This design was run with a modified .lib file in place of the original IHP SG13G2 PDK's. Gate delays, capacitances and power were changed (see the excerpt below), so these are not the results of the original IHP SG13G2. The PDK's .lef, .gds and wire RC files are unchanged.

File: src/rtl/sdram_dmem_reader.sv
// sdram_dmem_reader: copies SDRAM words [start_addr..end_addr] from the read FIFO into byte-wide DMEM.
// Latency: start -> REQ -> (grant) LOAD -> STREAM; each popped word gives two DMEM byte writes, low byte first.
// Backpressure: pops stall while fifo_empty=1 or trxn_grant=0; at most one pop every two cycles.
module sdram_dmem_reader #(
  parameter int SDRAM_A_LEN = 25,
  parameter int DMEM_A_LEN  = 14,
  parameter int DATA_W      = 16
) (
  input  logic                   ref_clk,
  input  logic                   rst,
  input  logic                   start,
  input  logic [SDRAM_A_LEN-1:0] start_addr,
  input  logic [SDRAM_A_LEN-1:0] end_addr,
  input  logic [DMEM_A_LEN-1:0]  dmem_base,
  output logic                   trxn_req,
  input  logic                   trxn_grant,
  output logic                   busy,
  output logic                   done,
  output logic                   err,
  output logic                   rd_load,
  output logic [SDRAM_A_LEN-1:0] rd_addr,
  output logic                   fifo_rd,
  input  logic                   fifo_empty,
  input  logic [DATA_W-1:0]      fifo_rd_data,
  output logic [DMEM_A_LEN-1:0]  dmem_addr,
  output logic [7:0]             dmem_wr_data,
  output logic                   dmem_wren
);

  typedef enum logic [2:0] {S_IDLE, S_REQ, S_LOAD, S_STREAM, S_DONE} state_t;

  state_t                 state_q;
  logic                   trxn_req_q, busy_q, done_q, err_q, rd_load_q;
  logic [SDRAM_A_LEN-1:0] rd_addr_q;
  // One extra bit so a full-range transfer (2^SDRAM_A_LEN words) is representable.
  logic [SDRAM_A_LEN:0]   words_left_q, words_left_d;
  logic [DMEM_A_LEN-1:0]  ptr_q, ptr_d;
  logic [7:0]             hold_q, hold_d;
  logic                   rd_del_q, hi_pend_q;
  logic                   accept, pop, byte_wr;

  // A start is taken only from IDLE and only for a non-inverted range.
  assign accept  = (state_q == S_IDLE) && start && (end_addr >= start_addr);
  // Pops are spaced by rd_del_q so the low-byte cycle never overlaps a new FIFO read.
  assign pop     = (state_q == S_STREAM) && trxn_grant && !fifo_empty &&
                   (words_left_q != '0) && !rd_del_q;
  assign byte_wr = rd_del_q || hi_pend_q;

  assign fifo_rd      = pop;
  assign dmem_wren    = byte_wr;
  assign dmem_addr    = ptr_q;
  // Low byte comes straight from the FIFO output in the cycle after the pop; high byte from hold.
  assign dmem_wr_data = rd_del_q ? fifo_rd_data[7:0] : hold_q;

  assign trxn_req = trxn_req_q;
  assign busy     = busy_q;
  assign done     = done_q;
  assign err      = err_q;
  assign rd_load  = rd_load_q;
  assign rd_addr  = rd_addr_q;

  // Next-state for the word counter, DMEM pointer and high-byte hold register.
  always_comb begin
    words_left_d = words_left_q;
    ptr_d        = ptr_q;
    hold_d       = hold_q;
    if (accept) begin
      words_left_d = {1'b0, end_addr} - {1'b0, start_addr} + (SDRAM_A_LEN+1)'(1);
      ptr_d        = dmem_base;
    end else begin
      if (pop)     words_left_d = words_left_q - (SDRAM_A_LEN+1)'(1);
      if (byte_wr) ptr_d        = ptr_q + DMEM_A_LEN'(1);
    end
    if (rd_del_q) hold_d = fifo_rd_data[15:8];
  end

  // Datapath registers: counter, pointer (wraps naturally), hold and the two byte-phase flags.
  always_ff @(posedge ref_clk or posedge rst) begin
    if (rst) begin
      words_left_q <= '0;
      ptr_q        <= '0;
      hold_q       <= '0;
      rd_del_q     <= 1'b0;
      hi_pend_q    <= 1'b0;
    end else begin
      words_left_q <= words_left_d;
      ptr_q        <= ptr_d;
      hold_q       <= hold_d;
      rd_del_q     <= pop;
      hi_pend_q    <= rd_del_q;
    end
  end

  // Control FSM with registered status/handshake outputs.
  always_ff @(posedge ref_clk or posedge rst) begin
    if (rst) begin
      state_q    <= S_IDLE;
      trxn_req_q <= 1'b0;
      busy_q     <= 1'b0;
      done_q     <= 1'b0;
      err_q      <= 1'b0;
      rd_load_q  <= 1'b0;
      rd_addr_q  <= '0;
    end else begin
      done_q    <= 1'b0;
      err_q     <= 1'b0;
      rd_load_q <= 1'b0;
      case (state_q)
        S_IDLE: begin
          if (accept) begin
            state_q    <= S_REQ;
            rd_addr_q  <= start_addr;
            trxn_req_q <= 1'b1;
            busy_q     <= 1'b1;
          end else if (start) begin
            err_q <= 1'b1;
          end
        end
        S_REQ: begin
          if (trxn_grant) begin
            state_q   <= S_LOAD;
            rd_load_q <= 1'b1;
          end
        end
        S_LOAD: begin
          state_q <= S_STREAM;
        end
        S_STREAM: begin
          // Finish only once every popped word has had both its bytes written.
          if ((words_left_q == '0) && !rd_del_q && !hi_pend_q) begin
            state_q    <= S_DONE;
            done_q     <= 1'b1;
            trxn_req_q <= 1'b0;
          end
        end
        S_DONE: begin
          state_q <= S_IDLE;
          busy_q  <= 1'b0;
        end
        default: begin
          state_q <= S_IDLE;
        end
      endcase
    end
  end

endmodule

File: config.mk
export PLATFORM = ihp-sg13g2
export DESIGN_NAME = sdram_dmem_reader
export DESIGN_NICKNAME = d
export VERILOG_FILES = /design/src/rtl/sdram_dmem_reader.sv
export SDC_FILE = /design/constraint.sdc
export NUM_CORES = 1
export LEC_CHECK = 0
export BUFFER_PORTS_ARGS = -buffer_cell sg13g2_buf_2
export CAP_MARGIN = 30
export CELL_PAD_IN_SITES_DETAIL_PLACEMENT = 1
export CELL_PAD_IN_SITES_GLOBAL_PLACEMENT = 1
export CORE_MARGIN = 20
export CORE_UTILIZATION = 25
export CTS_CLUSTER_SIZE = 6
export DETAILED_ROUTE_END_ITERATION = 6
export LIB_FILES = /design/modified/sg13g2_stdcell_typ_1p20V_25C.lib
export PLACE_DENSITY = 0.54
export SYNTH_ARGS = -nofsm -noshare
export SYNTH_HDL_FRONTEND = slang
export SYNTH_SLANG_ARGS = --single-unit
File: constraint.sdc
create_clock -name ref_clk -period 4.3 [get_ports ref_clk]
set_input_delay 0.86 -clock ref_clk [delete_from_list [all_inputs] [get_ports ref_clk]]
set_output_delay 0.86 -clock ref_clk [all_outputs]
set_load 0.05 [all_outputs]
File: ihp-sg13g2_excerpts/config.mk
# From ihp-sg13g2/config.mk (excerpt)
# The design's config.mk overrides what is set with ?=.
export DONT_USE_CELLS += \
sg13g2_lgcp_1 \
sg13g2_sighold \
sg13g2_slgcp_1 \
sg13g2_dfrbp_2
export CORE_MARGIN ?= 17.5
export PLACE_DENSITY ?= 0.65
export MIN_ROUTING_LAYER    ?= Metal2
export MAX_ROUTING_LAYER    ?= Metal5
File: ihp-sg13g2_excerpts/tech.lef
# From ihp-sg13g2/lef/sg13g2_tech.lef (excerpt)
LAYER Metal2
  TYPE ROUTING ;
  DIRECTION VERTICAL ;
  PITCH 0.48 ;
  WIDTH 0.20 ;
END Metal2
LAYER Metal3
  TYPE ROUTING ;
  DIRECTION HORIZONTAL ;
  PITCH 0.42 ;
  WIDTH 0.20 ;
END Metal3
LAYER Metal4
  TYPE ROUTING ;
  DIRECTION VERTICAL ;
  PITCH 0.48 ;
  WIDTH 0.20 ;
END Metal4
LAYER Metal5
  TYPE ROUTING ;
  DIRECTION HORIZONTAL ;
  PITCH 0.42 ;
  WIDTH 0.20 ;
END Metal5
# From ihp-sg13g2/lef/sg13g2_stdcell.lef (excerpt)
SITE CoreSite
  CLASS CORE ;
  SIZE 0.48 BY 3.78 ;
END CoreSite
File: ihp-sg13g2_excerpts/setRC.tcl
# From ihp-sg13g2/setRC.tcl (excerpt)
# Resistance in kohm and capacitance in pF, per um of wire. Final timing uses extracted values instead.
set_layer_rc -layer Metal2 -resistance 2.53519E-03 -capacitance 1.69121E-04
set_layer_rc -layer Metal3 -resistance 1.54329E-03 -capacitance 1.82832E-04
set_layer_rc -layer Metal4 -resistance 6.31424E-04 -capacitance 1.66454E-04
set_layer_rc -layer Metal5 -resistance 6.84051E-04 -capacitance 8.57431E-05
set_wire_rc -signal -resistance 2.07259E-03 -capacitance 1.73072E-04
set_wire_rc -clock -resistance 2.48603E-03 -capacitance 1.44812E-04
File: ihp-sg13g2_excerpts/modified/cells.lib
/* modified .lib: these are not the original PDK's values */
/* Excerpt of the modified library that the flow read. Cells: for some kinds of gate, the type with
   the most instances after synthesis of the first run. It also covers part of the worst setup path
   after layout of the first run. Some of that path's arcs have their delay table, with only the
   index points near the path's slews and loads. Where several tables fit an arc's edges, the
   slowest sets its delay; tables that set no delay on this path are left out. Further tables are
   examples, with their first few index points only. Everything else is left out. */
/* /design/modified/sg13g2_stdcell_typ_1p20V_25C.lib (modified) */
library (sg13g2_stdcell_typ_1p20V_25C) {
  delay_model : table_lookup;
  capacitive_load_unit (1,pf);
  leakage_power_unit : "1pW";
  time_unit : "1ns";
  voltage_unit : "1V";
  nom_voltage : 1.2;
  power_lut_template (POWER_7x7ds1) {
    variable_1 : input_transition_time;
    variable_2 : total_output_net_capacitance;
  }
  lu_table_template (TIMING_DELAY_7x7ds1) {
    variable_1 : input_net_transition;
    variable_2 : total_output_net_capacitance;
  }
  power_lut_template (passive_POWER_7x1ds1) {
    variable_1 : input_transition_time;
  }
  cell (sg13g2_a21o_1) {
    area : 12.7008;
    pin (X) {
      direction : "output";
      function : "((A1*A2)+B1)";
      timing () {
        related_pin : "A2";
        timing_sense : positive_unate;
        timing_type : combinational;
        when : "!B1";
        cell_rise (TIMING_DELAY_7x7ds1) {
          index_1 ("0.0186, 0.0966");
          index_2 ("0.001, 0.0234, 0.039");
          values ( \
            "0.156678, 0.287264, 0.368489", \
            "0.218135, 0.349506, 0.430724" \
          );
        }
      }
    }
    pin (A1) {
      direction : "input";
      capacitance : 0.00315239;
    }
    pin (A2) {
      direction : "input";
      capacitance : 0.00325651;
    }
    pin (B1) {
      direction : "input";
      capacitance : 0.00305269;
    }
  }
  cell (sg13g2_a21oi_1) {
    area : 9.072;
    cell_leakage_power : 282.758;
    pin (Y) {
      direction : "output";
      function : "!((A1*A2)+B1)";
    }
    pin (A1) {
      direction : "input";
      capacitance : 0.00349615;
    }
    pin (A2) {
      direction : "input";
      capacitance : 0.00353741;
    }
    pin (B1) {
      direction : "input";
      capacitance : 0.00333882;
    }
  }
  cell (sg13g2_and2_1) {
    area : 9.072;
    cell_leakage_power : 181.645;
    pin (X) {
      direction : "output";
      function : "(A*B)";
      timing () {
        related_pin : "A";
        timing_sense : positive_unate;
        timing_type : combinational;
        cell_rise (TIMING_DELAY_7x7ds1) {
          index_1 ("0.0186, 0.0966, 0.174");
          index_2 ("0.001, 0.0234");
          values ( \
            "0.104087, 0.212079", \
            "0.154625, 0.264145", \
            "0.187789, 0.298606" \
          );
        }
      }
    }
    pin (A) {
      direction : "input";
      capacitance : 0.00335618;
    }
    pin (B) {
      direction : "input";
      capacitance : 0.00334768;
    }
  }
  cell (sg13g2_buf_1) {
    area : 7.2576;
    cell_leakage_power : 127.968;
    pin (X) {
      direction : "output";
      function : "A";
    }
    pin (A) {
      direction : "input";
      capacitance : 0.00285187;
    }
  }
  cell (sg13g2_buf_2) {
    area : 9.072;
    pin (X) {
      direction : "output";
      function : "A";
      timing () {
        related_pin : "A";
        timing_sense : positive_unate;
        timing_type : combinational;
        cell_rise (TIMING_DELAY_7x7ds1) {
          index_1 ("0.0966, 0.174");
          index_2 ("0.001, 0.0468");
          values ( \
            "0.100989, 0.177901", \
            "0.127152, 0.205663" \
          );
        }
      }
    }
    pin (A) {
      direction : "input";
      capacitance : 0.00330027;
    }
  }
  cell (sg13g2_dfrbpq_1) {
    area : 48.9888;
    cell_leakage_power : 821.931;
    pin (Q) {
      direction : "output";
      function : "IQ";
      timing () {
        related_pin : "CLK";
        timing_sense : non_unate;
        timing_type : rising_edge;
        cell_rise (TIMING_DELAY_7x7ds1) {
          index_1 ("0.0186, 0.0966");
          index_2 ("0.001, 0.0234, 0.039");
          values ( \
            "0.2204, 0.312394, 0.37347", \
            "0.273375, 0.36618, 0.427419" \
          );
        }
      }
    }
    pin (CLK) {
      direction : "input";
      capacitance : 0.00279738;
      internal_power () {
        rise_power (passive_POWER_7x1ds1) {
          index_1 ("0.0186, 0.0966");
          values ( \
            "0.0108259, 0.0104473" \
          );
        }
      }
    }
    pin (D) {
      direction : "input";
      capacitance : 0.00143382;
    }
    pin (RESET_B) {
      direction : "input";
      capacitance : 0.00513753;
    }
    ff (IQ,IQN) {
      clear : "RESET_B'";
      clocked_on : "CLK";
      next_state : "D";
    }
  }
  cell (sg13g2_inv_1) {
    area : 5.4432;
    cell_leakage_power : 76.8639;
    pin (Y) {
      direction : "output";
      function : "!(A)";
      timing () {
        related_pin : "A";
        timing_sense : negative_unate;
        timing_type : combinational;
        cell_rise (TIMING_DELAY_7x7ds1) {
          index_1 ("0.0186, 0.0966");
          index_2 ("0.001, 0.0234, 0.039");
          values ( \
            "0.0213873, 0.0882928, 0.133262", \
            "0.0414267, 0.132474, 0.179236" \
          );
        }
      }
    }
    pin (A) {
      direction : "input";
      capacitance : 0.00355564;
    }
  }
  cell (sg13g2_mux2_1) {
    area : 18.144;
    cell_leakage_power : 315.314;
    pin (X) {
      direction : "output";
      function : "(!S*A0)+(S*A1)";
      timing () {
        related_pin : "A0";
        timing_sense : positive_unate;
        timing_type : combinational;
        cell_rise (TIMING_DELAY_7x7ds1) {
          index_1 ("0.0186, 0.0966, 0.174");
          index_2 ("0.001, 0.0234, 0.039");
          values ( \
            "0.0886492, 0.167891, 0.2177", \
            "0.128499, 0.208114, 0.258031", \
            "0.155616, 0.236233, 0.286311" \
          );
        }
      }
    }
    pin (A0) {
      direction : "input";
      capacitance : 0.00294738;
    }
    pin (A1) {
      direction : "input";
      capacitance : 0.00305769;
    }
    pin (S) {
      direction : "input";
      capacitance : 0.00535333;
    }
  }
  cell (sg13g2_nand2_1) {
    area : 7.2576;
    cell_leakage_power : 160.054;
    pin (Y) {
      direction : "output";
      function : "!(A*B)";
    }
    pin (A) {
      direction : "input";
      capacitance : 0.0031168;
    }
    pin (B) {
      direction : "input";
      capacitance : 0.00321637;
    }
  }
  cell (sg13g2_nand3_1) {
    area : 9.072;
    pin (Y) {
      direction : "output";
      function : "!(A*B*C)";
      timing () {
        related_pin : "B";
        timing_sense : negative_unate;
        timing_type : combinational;
        cell_fall (TIMING_DELAY_7x7ds1) {
          index_1 ("0.0186, 0.0966");
          index_2 ("0.001, 0.0234, 0.039");
          values ( \
            "0.0559805, 0.198075, 0.295726", \
            "0.0832659, 0.234218, 0.332362" \
          );
        }
      }
    }
    pin (A) {
      direction : "input";
      capacitance : 0.00311015;
    }
    pin (B) {
      direction : "input";
      capacitance : 0.00325025;
    }
    pin (C) {
      direction : "input";
      capacitance : 0.0032175;
    }
  }
  cell (sg13g2_nor2_1) {
    area : 7.2576;
    cell_leakage_power : 138.482;
    pin (Y) {
      direction : "output";
      function : "!(A+B)";
      timing () {
        related_pin : "A";
        timing_sense : negative_unate;
        timing_type : combinational;
        cell_rise (TIMING_DELAY_7x7ds1) {
          index_1 ("0.0186, 0.0966");
          index_2 ("0.001, 0.0234, 0.039");
          values ( \
            "0.0578881, 0.238625, 0.36252", \
            "0.0905426, 0.281575, 0.405887" \
          );
        }
      }
    }
    pin (A) {
      direction : "input";
      capacitance : 0.00322312;
    }
    pin (B) {
      direction : "input";
      capacitance : 0.0030942;
    }
  }
  cell (sg13g2_o21ai_1) {
    area : 9.072;
    cell_leakage_power : 160.833;
    pin (Y) {
      direction : "output";
      function : "!((A1+A2)*B1)";
      timing () {
        related_pin : "A1";
        timing_sense : negative_unate;
        timing_type : combinational;
        cell_rise (TIMING_DELAY_7x7ds1) {
          index_1 ("0.0186, 0.0966, 0.174");
          index_2 ("0.001, 0.0234");
          values ( \
            "0.0808782, 0.270589", \
            "0.115371, 0.309799", \
            "0.1378, 0.343356" \
          );
        }
      }
      internal_power () {
        related_pin : "B1";
        rise_power (POWER_7x7ds1) {
          index_1 ("0.0186, 0.0966");
          index_2 ("0.001, 0.0234, 0.039");
          values ( \
            "0.00148448, 0.00193465, 0.00192797", \
            "0.00135005, 0.00172776, 0.00176192" \
          );
        }
      }
    }
    pin (A1) {
      direction : "input";
      capacitance : 0.003911;
    }
    pin (A2) {
      direction : "input";
      capacitance : 0.0038751;
    }
    pin (B1) {
      direction : "input";
      capacitance : 0.00372317;
    }
  }
  cell (sg13g2_or2_1) {
    area : 9.072;
    cell_leakage_power : 132.129;
    pin (X) {
      direction : "output";
      function : "(A+B)";
      timing () {
        related_pin : "A";
        timing_sense : positive_unate;
        timing_type : combinational;
        cell_fall (TIMING_DELAY_7x7ds1) {
          index_1 ("0.0966, 0.174, 0.3294, 0.6408");
          index_2 ("0.001, 0.0234");
          values ( \
            "0.181911, 0.279461", \
            "0.212467, 0.312525", \
            "0.256779, 0.361928", \
            "0.317827, 0.433603" \
          );
        }
      }
    }
    pin (A) {
      direction : "input";
      capacitance : 0.00219719;
    }
    pin (B) {
      direction : "input";
      capacitance : 0.00204444;
    }
  }
  cell (sg13g2_xnor2_1) {
    area : 14.5152;
    cell_leakage_power : 368.11;
    pin (Y) {
      direction : "output";
      function : "!(A^B)";
      timing () {
        related_pin : "A";
        timing_sense : non_unate;
        timing_type : combinational;
        cell_rise (TIMING_DELAY_7x7ds1) {
          index_1 ("0.0186, 0.0966, 0.174");
          index_2 ("0.001, 0.0234");
          values ( \
            "0.0783304, 0.268438", \
            "0.11799, 0.31476", \
            "0.142628, 0.354768" \
          );
        }
      }
      internal_power () {
        related_pin : "B";
        rise_power (POWER_7x7ds1) {
          index_1 ("0.0186, 0.0966, 0.174");
          index_2 ("0.001, 0.0234, 0.039");
          values ( \
            "0.00803421, 0.00800082, 0.00781854", \
            "0.00769364, 0.00785287, 0.00781418", \
            "0.00769928, 0.00786695, 0.00781141" \
          );
        }
      }
    }
    pin (A) {
      direction : "input";
      capacitance : 0.0053407;
    }
    pin (B) {
      direction : "input";
      capacitance : 0.00483389;
    }
  }
}
Results with the modified .lib:
==> The excerpt's cells in the synthesized netlist of the first run <==
{ "synth_cell_usage": {"columns": ["lib_cell", "count", "area_um2"], "rows": [
  ["nand2_1", 88, 638.7],
  ["dfrbpq_1", 83, 4066.1],
  ["o21ai_1", 82, 743.9],
  ["nor2_1", 59, 428.2],
  ["xnor2_1", 54, 783.8],
  ["a21oi_1", 49, 444.5],
  ["inv_1", 33, 179.6],
  ["buf_1", 31, 225.0],
  ["mux2_1", 30, 544.3],
  ["a21o_1", 30, 381.0],
  ["nand3_1", 22, 199.6],
  ["and2_1", 12, 108.9],
  ["or2_1", 8, 72.6],
  ["buf_2", 2, 18.1],
  ["types not in the excerpt (17)", 179, 1975.5],
  ["all cells", 762, 10809.8]
]} }

==> Worst setup path after layout of the first run, arc by arc <==
Loads are pin plus wire capacitance. Wire resistance can move a delay away from a plain table lookup.
{ "layout_path_start": {"kind": "input port to flip-flop", "port_arrival_ns": 0.8600} }
{ "layout_path_arcs": {"columns": ["lib_cell", "pins", "edges", "input_wire_delay_ns", "in_slew_ns", "fanout", "load_pF", "cell_delay_ns", "out_arrival_ns"], "rows": [
  ["buf_2", "A -> X", "fall -> fall", 0.0001, 0.0001, 2, 0.0083, 0.0672, 0.9273],
  ["nand2b_2", "A_N -> Y", "fall -> fall", 0.0001, 0.0270, 5, 0.0340, 0.1707, 1.0981],
  ["o21ai_1", "A1 -> Y", "fall -> rise", 0.0013, 0.1184, 2, 0.0098, 0.1994, 1.2988],
  ["a221oi_1", "B2 -> Y", "rise -> fall", 0.0001, 0.1610, 2, 0.0108, 0.2702, 1.5691],
  ["or2_1", "A -> X", "fall -> fall", 0.0002, 0.2024, 1, 0.0039, 0.2338, 1.8031],
  ["a21o_1", "A1 -> X", "fall -> fall", 0.0000, 0.0499, 1, 0.0119, 0.2498, 2.0529],
  ["buf_8", "A -> X", "fall -> fall", 0.0001, 0.0971, 6, 0.0382, 0.1224, 2.1754],
  ["o21ai_1", "A1 -> Y", "fall -> rise", 0.0014, 0.0338, 2, 0.0112, 0.1744, 2.3512],
  ["o21ai_1", "A2 -> Y", "rise -> fall", 0.0001, 0.1790, 2, 0.0085, 0.1415, 2.4928],
  ["a221oi_1", "B2 -> Y", "fall -> rise", 0.0001, 0.0973, 1, 0.0053, 0.3239, 2.8168],
  ["or4_1", "C -> X", "rise -> rise", 0.0000, 0.2506, 2, 0.0151, 0.2856, 3.1024],
  ["buf_2", "A -> X", "rise -> rise", 0.0003, 0.1112, 3, 0.0124, 0.1252, 3.2278],
  ["nand3_1", "B -> Y", "rise -> fall", 0.0000, 0.0424, 1, 0.0047, 0.0884, 3.3163],
  ["a221oi_1", "B2 -> Y", "fall -> rise", 0.0000, 0.1074, 1, 0.0041, 0.3091, 3.6254],
  ["buf_1", "A -> X", "rise -> rise", 0.0000, 0.2306, 2, 0.0118, 0.1588, 3.7842],
  ["buf_1", "A -> X", "rise -> rise", 0.0002, 0.0661, 2, 0.0110, 0.1074, 3.8918],
  ["a21o_1", "A1 -> X", "rise -> rise", 0.0001, 0.0586, 1, 0.0055, 0.2097, 4.1017],
  ["a21o_1", "A2 -> X", "rise -> rise", 0.0001, 0.0704, 1, 0.0026, 0.2072, 4.3089]
]} }
{ "layout_path_end": {"t_arrival_ns": 4.3089, "t_required_ns": 4.4927, "slack_ns": 0.1838} }

Results with the modified .lib:
==> reports/metrics.cfg, run 1 <==
[routing]
routed_wirelength_um = 27000
wl_metal4_um = 103
first_pass_iters = 4
postRouteAntennaNets = 0
drt_iter0_drc = 197
drc = 0
vias_per_cell = 5.71
wire_per_inst_um = 26.1
wl_metal3_um = 12700
metal2_length_um = 14200
vias = 5900

[setup_path]
r2r_start = words_left_q[0]$_DFFE_PP0P_
cpPeakStageDelay_ns = 0.32
ff2ff_setup_slack_ns = 1.19
cp-start-kind = input pin
crit_path_end_kind = flop
slowest_stage = a221oi_1
crit_fanout = 6
r2r_end = words_left_q[16]$_DFFE_PP0P_
crit_chain = buf_2 -> nand2b_2 -> o21ai_1 -> a221oi_1 -> or2_1 -> a21o_1 -> buf_8 -> o21ai_1 -> o21ai_1 -> a221oi_1 -> or4_1 -> buf_2 -> nand3_1 -> a221oi_1 -> buf_1 -> buf_1 -> a21o_1 -> a21o_1
ff2ff_path_depth = 13
worstSetupPathType = in2reg
critPathArrivalTime_ns = 4.31
cp.required_ns = 4.49

[clock_tree]
numCtsBuffers = 17
cts.sinks = 83
cts_tree = built
cts_buffer_depth = 2
h-tree-depth = 4
cts.hold.buffers_added = 0
cts.clk_slew.worst_paths_ns = 0.03
clk_latency_ns = 0.37
cts-root-buf = buf_8

[place]
pre_cts_ws_ns = -0.272
routabilityCongestion = 0.539
io_buffers = 138
dpl.hpwl_um = 22400

[floorplanning]
dieArea_um2 = 61500
row_count = 54
core-area_um2 = 42300
ioPinCount = 139
die_x_um = 248
initial_core_util_pct = 25.5
taps = 0
dieHeight_um = 248

[synthesis]
synthCells = 762
synth_cell_types = 31
synthesis.area_um2 = 10800
synth_top_area_share_pct = 37.6
yosysSeqAreaShare_pct = 37.6
synth_area_leader_cell = dfrbpq_1
yosysWarnings = 1
synthesis.nets = 847
yosys_register_bits = 83
ys_top_cells_by_area = dfrbpq_1 38%, xnor2_1 7.3%, o21ai_1 6.9%
synth_area_per_cell_um2 = 14.2

[finish]
syn_to_final_growth_pct = 27.7
drive_above_1_share_pct = 18.4
final_common_cell = buf_2
nNetsFinal = 1107
final_cell_mix = 157 x buf_2, 125 x buf_1, 88 x nand2_1
final_core_util_pct = 32.6
antenna_cells = 0

[hold_path]
min_from = words_left_q[25]$_DFFE_PP0P_
min_path_type = reg2reg
holdPathEnd = words_left_q[25]$_DFFE_PP0P_
whs_path_depth = 2

[timing]
worst_slack_ns = 0.184
drv_slew = 0
setup_viol = 0
relSlewSlack_pct = 80.1
clock_skew_ns = 0.0135
worst_pin_slew_ns = 0.498
fin_crit_ns = 4.12
finalCritPeriodShare_pct = 95.7
drv_fanout = 1
hold_violations = 0
max_freq_mhz = 243

[job]
maxCapViolCount = 0

[grt]
grt_pass1_wl_um = 42100
antenna_found_initial = 0
grt-ovfl-total = 0
grt_pass1_vias = 6558
grt_use_total_pct = 5.88
grt_max_degree = 17

[power_and_ir_drop]
power.density_nw_per_um2 = 243
leakagePower_nw = 2810
worst_ir_drop_vdd_mv = 4.95

[run_status]
violations = max-fanout violations
status = finished, violations left

cell usage after synthesis:
library cell / n
nor4_1: 9
nand4_1: 4
buf_4: 2
and2_1: 12
o21ai_1: 82
mux2_1: 30
a21o_1: 30
buf_2: 2
nand3b_1: 3
nand3_1: 22
dfrbpq_1: 83
xor2_1: 28
buf_1: 31
nor2b_1: 44
nand2b_1: 30
nor2b_2: 1
or3_1: 3
or4_1: 4
a221oi_1: 11
nor2_1: 59
nand2b_2: 1
xnor2_1: 54
a21oi_1: 49
nor4_2: 1
or2_1: 8
a22oi_1: 11
nor3_1: 22
inv_1: 33
nand2_1: 88
and3_1: 4
a21oi_2: 1
what timing repair did:
| item | 4_1_cts | 5_1_grt |
|---|---|---|
| setup buffers | 0 | 2 |
| gates resized for setup | 0 | 5 |
| endpoints found under the hold margin | 0 | 0 |
| setup endpoints to repair | 0 | 3 |
kinds of logic (layout without fill, tap and decap cells):
logic type | count (synthesis) | count (layout) | synth area share (%)
buffers and inverters | 68 | 339 | 4.18
AOI/OAI and AO/OA | 184 | 184 | 17.2
DFF | 83 | 83 | 37.6
and+or+nand+nor | 315 | 315 | 24.9
xor gates and xnor gates | 82 | 82 | 11.0
muxes | 30 | 30 | 5.04
through the flow:
stage	power, W	hold WS [ns]	instance area, µm²	TNS, ns	std cells
after floorplan	0.00228	0.277	10800	0	762
after global placement	0.00259	0.411	12900	-0.340	1001
after detailed placement	0.00260	0.410	12900	-0.569	1001
after CTS	0.00340	0.424	13800	0	1031
after global routing	0.00353	0.448	13800	-0.0134	1033
final	0.00335	0.425	13800	0	1033
worst max-delay path: cells and delay by family:
kind            cells  cell delay, ns
simple gates        4            0.78
buf+inv             5            0.59
compound gates      9            2.08
layer usage:
| metal | part of all wire (%) | global-route usage [%] |
|---|---|---|
| Metal4 | 0.38 | 0 |
| Metal5 | 0 | 0 |
| Metal3 | 47 | 10.0 |
| Metal2 | 53 | 13.8 |
where the power goes:
group	internal, W	switching, W	total (W)
Clock	0.000472	0.000304	0.000778
Sequential	0.00143	0.000127	0.00156
Combinational	0.000345	0.000668	0.00101
Total	0.00225	0.00110	0.00335
cell type report:
class / count / area, µm²
Clock buffer: 30 / 844
Fill cell: 3155 / 28500
Inverter: 33 / 180
Multi-Input combinational cell: 611 / 6320
Sequential cell: 83 / 4070
Timing Repair Buffer: 276 / 2390
flip-flops by register name (all words and copies together) (netlist names):
name / flops
state_q: 3
rd_del_q: 1
dmem_addr: 14
rd_addr: 25
rd_load: 1
busy: 1
done: 1
trxn_req: 1
hi_pend_q: 1
err: 1
hold_q: 8
words_left_q: 26
how the worst max path moves through the flow:
stage	from	endpoint	slack, ns	cells past startpoint
2_1_floorplan	start_addr[3]	words_left_q[24]$_DFFE_PP0P_	0.08	17
3_3_place_gp	end_addr[5]	words_left_q[24]$_DFFE_PP0P_	-0.15	15
3_5_place_dp	start_addr[0]	words_left_q[24]$_DFFE_PP0P_	-0.27	16
4_1_cts	start_addr[2]	words_left_q[24]$_DFFE_PP0P_	0.13	15
5_1_grt	start_addr[11]	words_left_q[24]$_DFFE_PP0P_	-0.01	18
6_report	start_addr[0]	words_left_q[24]$_DFFE_PP0P_	0.18	18
(Power assumes the default switching activity.)
==> run 2: changes to the inputs <==
--- a/config.mk
+++ b/config.mk
@@ -14,7 +14,7 @@
 export CTS_CLUSTER_SIZE = 6
 export DETAILED_ROUTE_END_ITERATION = 6
 export LIB_FILES = /design/modified/sg13g2_stdcell_typ_1p20V_25C.lib
-export PLACE_DENSITY = 0.54
+export PLACE_DENSITY = 0.52
 export SYNTH_ARGS = -nofsm -noshare
 export SYNTH_HDL_FRONTEND = slang
 export SYNTH_SLANG_ARGS = --single-unit
==> constraint.sdc (replaced) <==
create_clock -name ref_clk -period 4.8 [get_ports ref_clk]
set_input_delay 0.96 -clock ref_clk [delete_from_list [all_inputs] [get_ports ref_clk]]
set_output_delay 0.96 -clock ref_clk [all_outputs]
set_load 0.05 [all_outputs]
Results with the modified .lib:
==> run 2 against run 1 <==
Net effect: the flow still finishes with violations (max-fanout violations); first-iteration DRC count fell by 14%; sequential share of layout area up 1.3 points; worst hold slack worse by 0.0018 ns; setup slack better by 0.26 ns; highest routed layer unchanged; critical path type unchanged.
==> reports/metrics.cfg, run 2 (synthesis gave the netlist of run 1 again) <==
[setup_path]
cpPeakStageDelay_ns = 0.40  ; +0.08 ns
ff2ff_setup_slack_ns = 1.59  ; +0.40 ns
crit_path_end_kind = flop
cp-start-kind = input pin
cp.required_ns = 4.99  ; +0.50 ns
critPathArrivalTime_ns = 4.55  ; +0.24 ns
crit_fanout = 6  ; unchanged
cpMostUsedCell = a221oi_1
crit_chain = buf_2 -> nor2b_1 -> a221oi_1 -> a221oi_1 -> a21o_1 -> nand2_1 -> o21ai_1 -> nor3_1 -> a221oi_1 -> or4_1 -> a21oi_1 -> a221oi_1 -> buf_1 -> buf_1 -> a21o_1 -> a21o_1
slowest_stage = a21o_1
worstSetupPathType = in2reg

[power_and_ir_drop]
power.density_nw_per_um2 = 225  ; -7.0%
leakagePower_nw = 2860  ; +2.0%
worst_ir_drop_vdd_mv = 4.27  ; -14%

[timing]
fin_crit_ns = 4.36
worst_pin_slew_ns = 0.458  ; -0.0404 ns
worst_slack_ns = 0.439  ; +0.255 ns
max_freq_mhz = 229
whs_ns = 0.423  ; -0.00181 ns
setup_viol = 0  ; unchanged
finalCritPeriodShare_pct = 90.9
clock_skew_ns = 0.00861  ; -0.00493 ns
drv_fanout = 1  ; unchanged
hold_violations = 0  ; unchanged
rsz0062_at_grt = no
drv_slew = 0  ; unchanged
relSlewSlack_pct = 81.7  ; +1.6 points

[grt]
grt_use_total_pct = 5.75  ; -0.13 points
grt_pass1_vias = 6201  ; -5.4%
grt_max_degree = 17  ; unchanged
antenna_found_initial = 0  ; unchanged
grt-ovfl-total = 0  ; unchanged
grt_pass1_wl_um = 41000  ; -2.7%

[clock_tree]
cts_buffer_depth = 2  ; unchanged
cts_tree = built
numCtsBuffers = 17  ; unchanged
cts.sinks = 83  ; unchanged
cts.hold.buffers_added = 0  ; unchanged
cts.clk_slew.worst_paths_ns = 0.03  ; about the same
clk_latency_ns = 0.37  ; about the same
h-tree-depth = 4  ; unchanged
cts-root-buf = buf_8

[floorplanning]
ioPinCount = 139  ; unchanged
row_count = 54  ; unchanged
dieHeight_um = 248  ; unchanged
dieArea_um2 = 61500  ; unchanged
core-area_um2 = 42300  ; unchanged
die_x_um = 248  ; unchanged
initial_core_util_pct = 25.5  ; unchanged
taps = 0  ; unchanged

[finish]
largest_reg_flops = 26  ; unchanged
fin_cells = 961  ; -7.0%
regMostFlops = words_left_q
syn_to_final_growth_pct = 22.3
antenna_cells = 0  ; unchanged
final_cell_mix = 144 x buf_2, 88 x nand2_1, 83 x dfrbpq_1
drive_above_1_share_pct = 18.0  ; -0.39 points
nNetsFinal = 1035  ; -6.5%
final_common_cell = buf_2

[routing]
vias = 5566  ; -5.7%
postRouteAntennaNets = 0  ; unchanged
first_pass_iters = 4  ; unchanged
drc = 0  ; unchanged
routed_wirelength_um = 26600  ; -1.6%
metal2_length_um = 13500  ; -4.7%
drt_iter0_drc = 170  ; -14%
wl_metal4_um = 124  ; +20%
wl_metal3_um = 12900  ; +1.7%
wire_per_inst_um = 27.6  ; +5.8%
vias_per_cell = 5.79  ; +1.4%

[place]
pre_cts_ws_ns = -0.130  ; +0.142 ns
place_inst = 930  ; -7.1%
dpl.hpwl_um = 21900  ; -2.1%
io_buffers = 138  ; unchanged
routabilityCongestion = 0.537  ; -0.35%

[hold_path]
min_path_type = reg2reg

[run_status]
violations = max-fanout violations
status = finished, violations left

[job]
maxCapViolCount = 0  ; unchanged

-- run 2: critical path: cells and delay by family --
family	cells	cell delay, ns
compound gates	9	2.38
simple gates	4	0.85
buf+inv	3	0.35
-- run 2: final cells by class --
cell class | instances | area (µm²)
clock buffers | 30 | 844
fillers | 3175 | 29100
inverters | 33 | 180
multi-input cells | 611 | 6290
flip-flops and latches | 83 | 4070
repair buffers | 204 | 1840
-- run 2: final timing paths --
path	start	cells after the start	end
max	end_addr[5]	16	words_left_q[24]$_DFFE_PP0P_
min	words_left_q[25]$_DFFE_PP0P_	2	words_left_q[25]$_DFFE_PP0P_
max reg2reg	words_left_q[0]$_DFFE_PP0P_	13	words_left_q[16]$_DFFE_PP0P_
min reg2reg	words_left_q[25]$_DFFE_PP0P_	2	words_left_q[25]$_DFFE_PP0P_
max in group asynchronous	rst	5	words_left_q[13]$_DFFE_PP0P_
min in group asynchronous	rst	2	hold_q[1]$_DFFE_PP0P_
-- run 2: repair_timing --
item | CTS | global route
endpoints found under the hold margin | 0 | 0
resized for setup | 0 | 1
setup buffers | 0 | 1
setup endpoints to repair | 0 | 2
-- run 2: layer usage --
metal   track usage, %  up-vias  share of wire (%)
Metal1               -     3053                  -
Metal3            10.1       14                 49
Metal5               0        -                  0
Metal4               0        0               0.47
Metal2            13.2     2499                 51
-- run 2: stage by stage --
stage	area, µm²	setup TNS (ns)	total power [W]	utilization, %
2_1_floorplan	10800	0	0.00204	-
3_3_place_gp	12400	0	0.00231	29.2
3_5_place_dp	12400	-0.220	0.00231	29.2
4_1_cts	13200	0	0.00303	31.2
5_1_grt	13200	0	0.00314	31.2
6_report	13200	0	0.00298	31.2
-- run 2: power by group --
part / internal, W / switching (W) / total [W]
Sequential: 0.00128 / 0.000116 / 0.00140
Clock: 0.000423 / 0.000272 / 0.000698
Combinational: 0.000300 / 0.000588 / 0.000888
Total: 0.00200 / 0.000976 / 0.00298
==> run 3: changes to the inputs <==
--- a/config.mk
+++ b/config.mk
@@ -7,14 +7,15 @@
 export LEC_CHECK = 0
 export BUFFER_PORTS_ARGS = -buffer_cell sg13g2_buf_2
 export CAP_MARGIN = 30
-export CELL_PAD_IN_SITES_DETAIL_PLACEMENT = 1
-export CELL_PAD_IN_SITES_GLOBAL_PLACEMENT = 1
+export CELL_PAD_IN_SITES_DETAIL_PLACEMENT = 0
+export CELL_PAD_IN_SITES_GLOBAL_PLACEMENT = 2
 export CORE_MARGIN = 20
 export CORE_UTILIZATION = 25
 export CTS_CLUSTER_SIZE = 6
 export DETAILED_ROUTE_END_ITERATION = 6
+export HOLD_SLACK_MARGIN = 0.05
 export LIB_FILES = /design/modified/sg13g2_stdcell_typ_1p20V_25C.lib
-export PLACE_DENSITY = 0.52
+export PLACE_DENSITY = 0.61
 export SYNTH_ARGS = -nofsm -noshare
 export SYNTH_HDL_FRONTEND = slang
 export SYNTH_SLANG_ARGS = --single-unit
Results with the modified .lib:
==> run 3 against run 2 <==
Net effect: the run still ends with max-fanout violations unresolved; utilization grew 0.056 points; critical path depth is 1 lower; worst hold slack lost 0.0046 ns; routed wire length decreased by 3.2%; register-to-register slack got worse by 0.17 ns; power is essentially flat; setup slack worse by 0.0067 ns; clock power about the same.
==> reports/metrics.cfg, run 3 (synthesis gave the netlist of run 1 again) <==
[setup_path]
worstSetupPathType = in2reg
cp-start-kind = input pin
crit_fanout = 6  ; unchanged
endpoint = words_left_q[24]$_DFFE_PP0P_
r2r_start = state_q[2]$_DFFE_PP0P_
ff2ff_path_depth = 11  ; -2
cp.required_ns = 4.99  ; about the same
crit_path_end_kind = flop
critPathArrivalTime_ns = 4.56  ; about the same
ff2ff_setup_slack_ns = 1.42  ; -0.17 ns
r2r_end = words_left_q[16]$_DFFE_PP0P_
worstSetupStartpoint = end_addr[5]

[finish]
fin_cells = 967  ; +0.62%
final_cell_mix = 143 x buf_2, 88 x nand2_1, 83 x dfrbpq_1
regMostFlops = words_left_q
drive_above_1_share_pct = 17.6  ; -0.42 points
largest_reg_flops = 26  ; unchanged
syn_to_final_growth_pct = 22.5
antenna_cells = 0  ; unchanged
final_common_cell = buf_2
nNetsFinal = 1041  ; +0.58%
final_core_util_pct = 31.3  ; +0.056 points
final_area_um2 = 13200  ; +0.18%

[floorplanning]
dieArea_um2 = 61500  ; unchanged
dieHeight_um = 248  ; unchanged
initial_core_util_pct = 25.5  ; unchanged
taps = 0  ; unchanged
row_count = 54  ; unchanged
core-area_um2 = 42300  ; unchanged
ioPinCount = 139  ; unchanged
die_x_um = 248  ; unchanged

[clock_tree]
cts_resized = 0  ; unchanged
h-tree-depth = 4  ; unchanged
cts-root-buf = buf_8
numCtsBuffers = 17  ; unchanged
cts_buffer_depth = 2  ; unchanged
cts.clk_slew.worst_paths_ns = 0.03  ; about the same
cts.sinks = 83  ; unchanged
cts.hold.buffers_added = 0  ; unchanged
cts_setup_buffers = 0  ; unchanged
cts_tree = built
clk_latency_ns = 0.37  ; about the same

[timing]
clock_skew_ns = 0.00981  ; +0.00120 ns
worst_pin_slew_ns = 0.559  ; +0.101 ns
drv_fanout = 1  ; unchanged
setup_viol = 0  ; unchanged
max_freq_mhz = 229  ; -0.15%
rsz0062_at_grt = no
tns_ns = 0  ; unchanged
hold_violations = 0  ; unchanged
drv_slew = 0  ; unchanged
fin_crit_ns = 4.37  ; +0.00670 ns
relSlewSlack_pct = 77.7  ; -4.0 points
finalCritPeriodShare_pct = 91.0  ; +0.14 points

[grt]
grt-ovfl-total = 0  ; unchanged
antenna_found_initial = 0  ; unchanged
grt_pass1_wl_um = 39500  ; -3.6%
grt_use_total_pct = 5.61  ; -0.15 points
grt_max_degree = 17  ; unchanged
grt_pass1_vias = 5989  ; -3.4%

[routing]
drc = 0  ; unchanged
vias = 5565  ; -0.018%
postRouteAntennaNets = 0  ; unchanged
wire_per_inst_um = 26.6  ; -3.8%
wl_metal4_um = 91  ; -27%
drt_iter0_drc = 219  ; +29%
metal2_length_um = 12800  ; -5.2%
first_pass_iters = 4  ; unchanged
routed_wirelength_um = 25700  ; -3.2%
wl_metal3_um = 12800  ; -0.86%
vias_per_cell = 5.75  ; -0.64%

[power_and_ir_drop]
leakagePower_nw = 2980  ; +4.2%
power.density_nw_per_um2 = 225  ; -0.25%
power.total_w = 0.00298  ; about the same
worst_ir_drop_vdd_mv = 11.0  ; +160%

[run_status]
status = finished, violations left
violations = max-fanout violations

[place]
routabilityCongestion = 0.535  ; -0.37%
place_area_um2 = 12400  ; +0.26%
dpl.hpwl_um = 21200  ; -3.1%
io_buffers = 138  ; unchanged
place_inst = 937  ; +0.75%

[hold_path]
min_path_type = reg2reg

[job]
maxCapViolCount = 0  ; unchanged

-- run 3: per-layer routing --
layer   global-route usage, %  part of all wire (%)
Metal2                   12.7                    50
Metal3                   10.0                    50
Metal4                      0                  0.35
Metal5                      0                     0
-- run 3: report_power, final --
part	switching (W)	internal, W
combinational	0.000589	0.000301
sequential	0.000113	0.00128
clock	0.000270	0.000423
-- run 3: layout make-up --
class | instances | area [µm²]
Clock buffer | 30 | 844
Timing Repair Buffer | 210 | 1860
Inverter | 33 | 180
Fill cell | 2914 | 29100
Multi-Input combinational cell | 611 | 6290
Sequential cell | 83 | 4070
-- run 3: through the flow --
stage	hold slack [ns]	setup slack [ns]
after floorplan	0.277	0.476
after global placement	0.411	0.130
after detailed placement	0.408	0.0457
after CTS	0.422	0.445
after global routing	0.440	0.0699
final	0.419	0.432
-- run 3: worst max-delay path, stage by stage --
cell,delay [ns]
buf_2,0.09
nor2b_1,0.30
buf_1,0.22
a22oi_1,0.28
nor2b_1,0.33
nand4_1,0.20
o21ai_1,0.20
nor3_1,0.14
a221oi_1,0.32
or4_1,0.26
buf_1,0.13
nand3_1,0.10
a221oi_1,0.43
a221oi_1,0.28
a21o_1,0.32
-- run 3: how the worst min path moves through the flow --
stage / startpoint / to / slack [ns] / cells past startpoint
3_5_place_dp: words_left_q[25]$_DFFE_PP0P_ / words_left_q[25]$_DFFE_PP0P_ / 0.41 / 2
3_3_place_gp: words_left_q[25]$_DFFE_PP0P_ / words_left_q[25]$_DFFE_PP0P_ / 0.41 / 2
6_report: rd_del_q$_DFF_PP0_ / hi_pend_q$_DFF_PP0_ / 0.42 / 0
5_1_grt: words_left_q[25]$_DFFE_PP0P_ / words_left_q[25]$_DFFE_PP0P_ / 0.44 / 2
4_1_cts: words_left_q[25]$_DFFE_PP0P_ / words_left_q[25]$_DFFE_PP0P_ / 0.42 / 2
2_1_floorplan: rd_del_q$_DFF_PP0_ / hi_pend_q$_DFF_PP0_ / 0.28 / 0
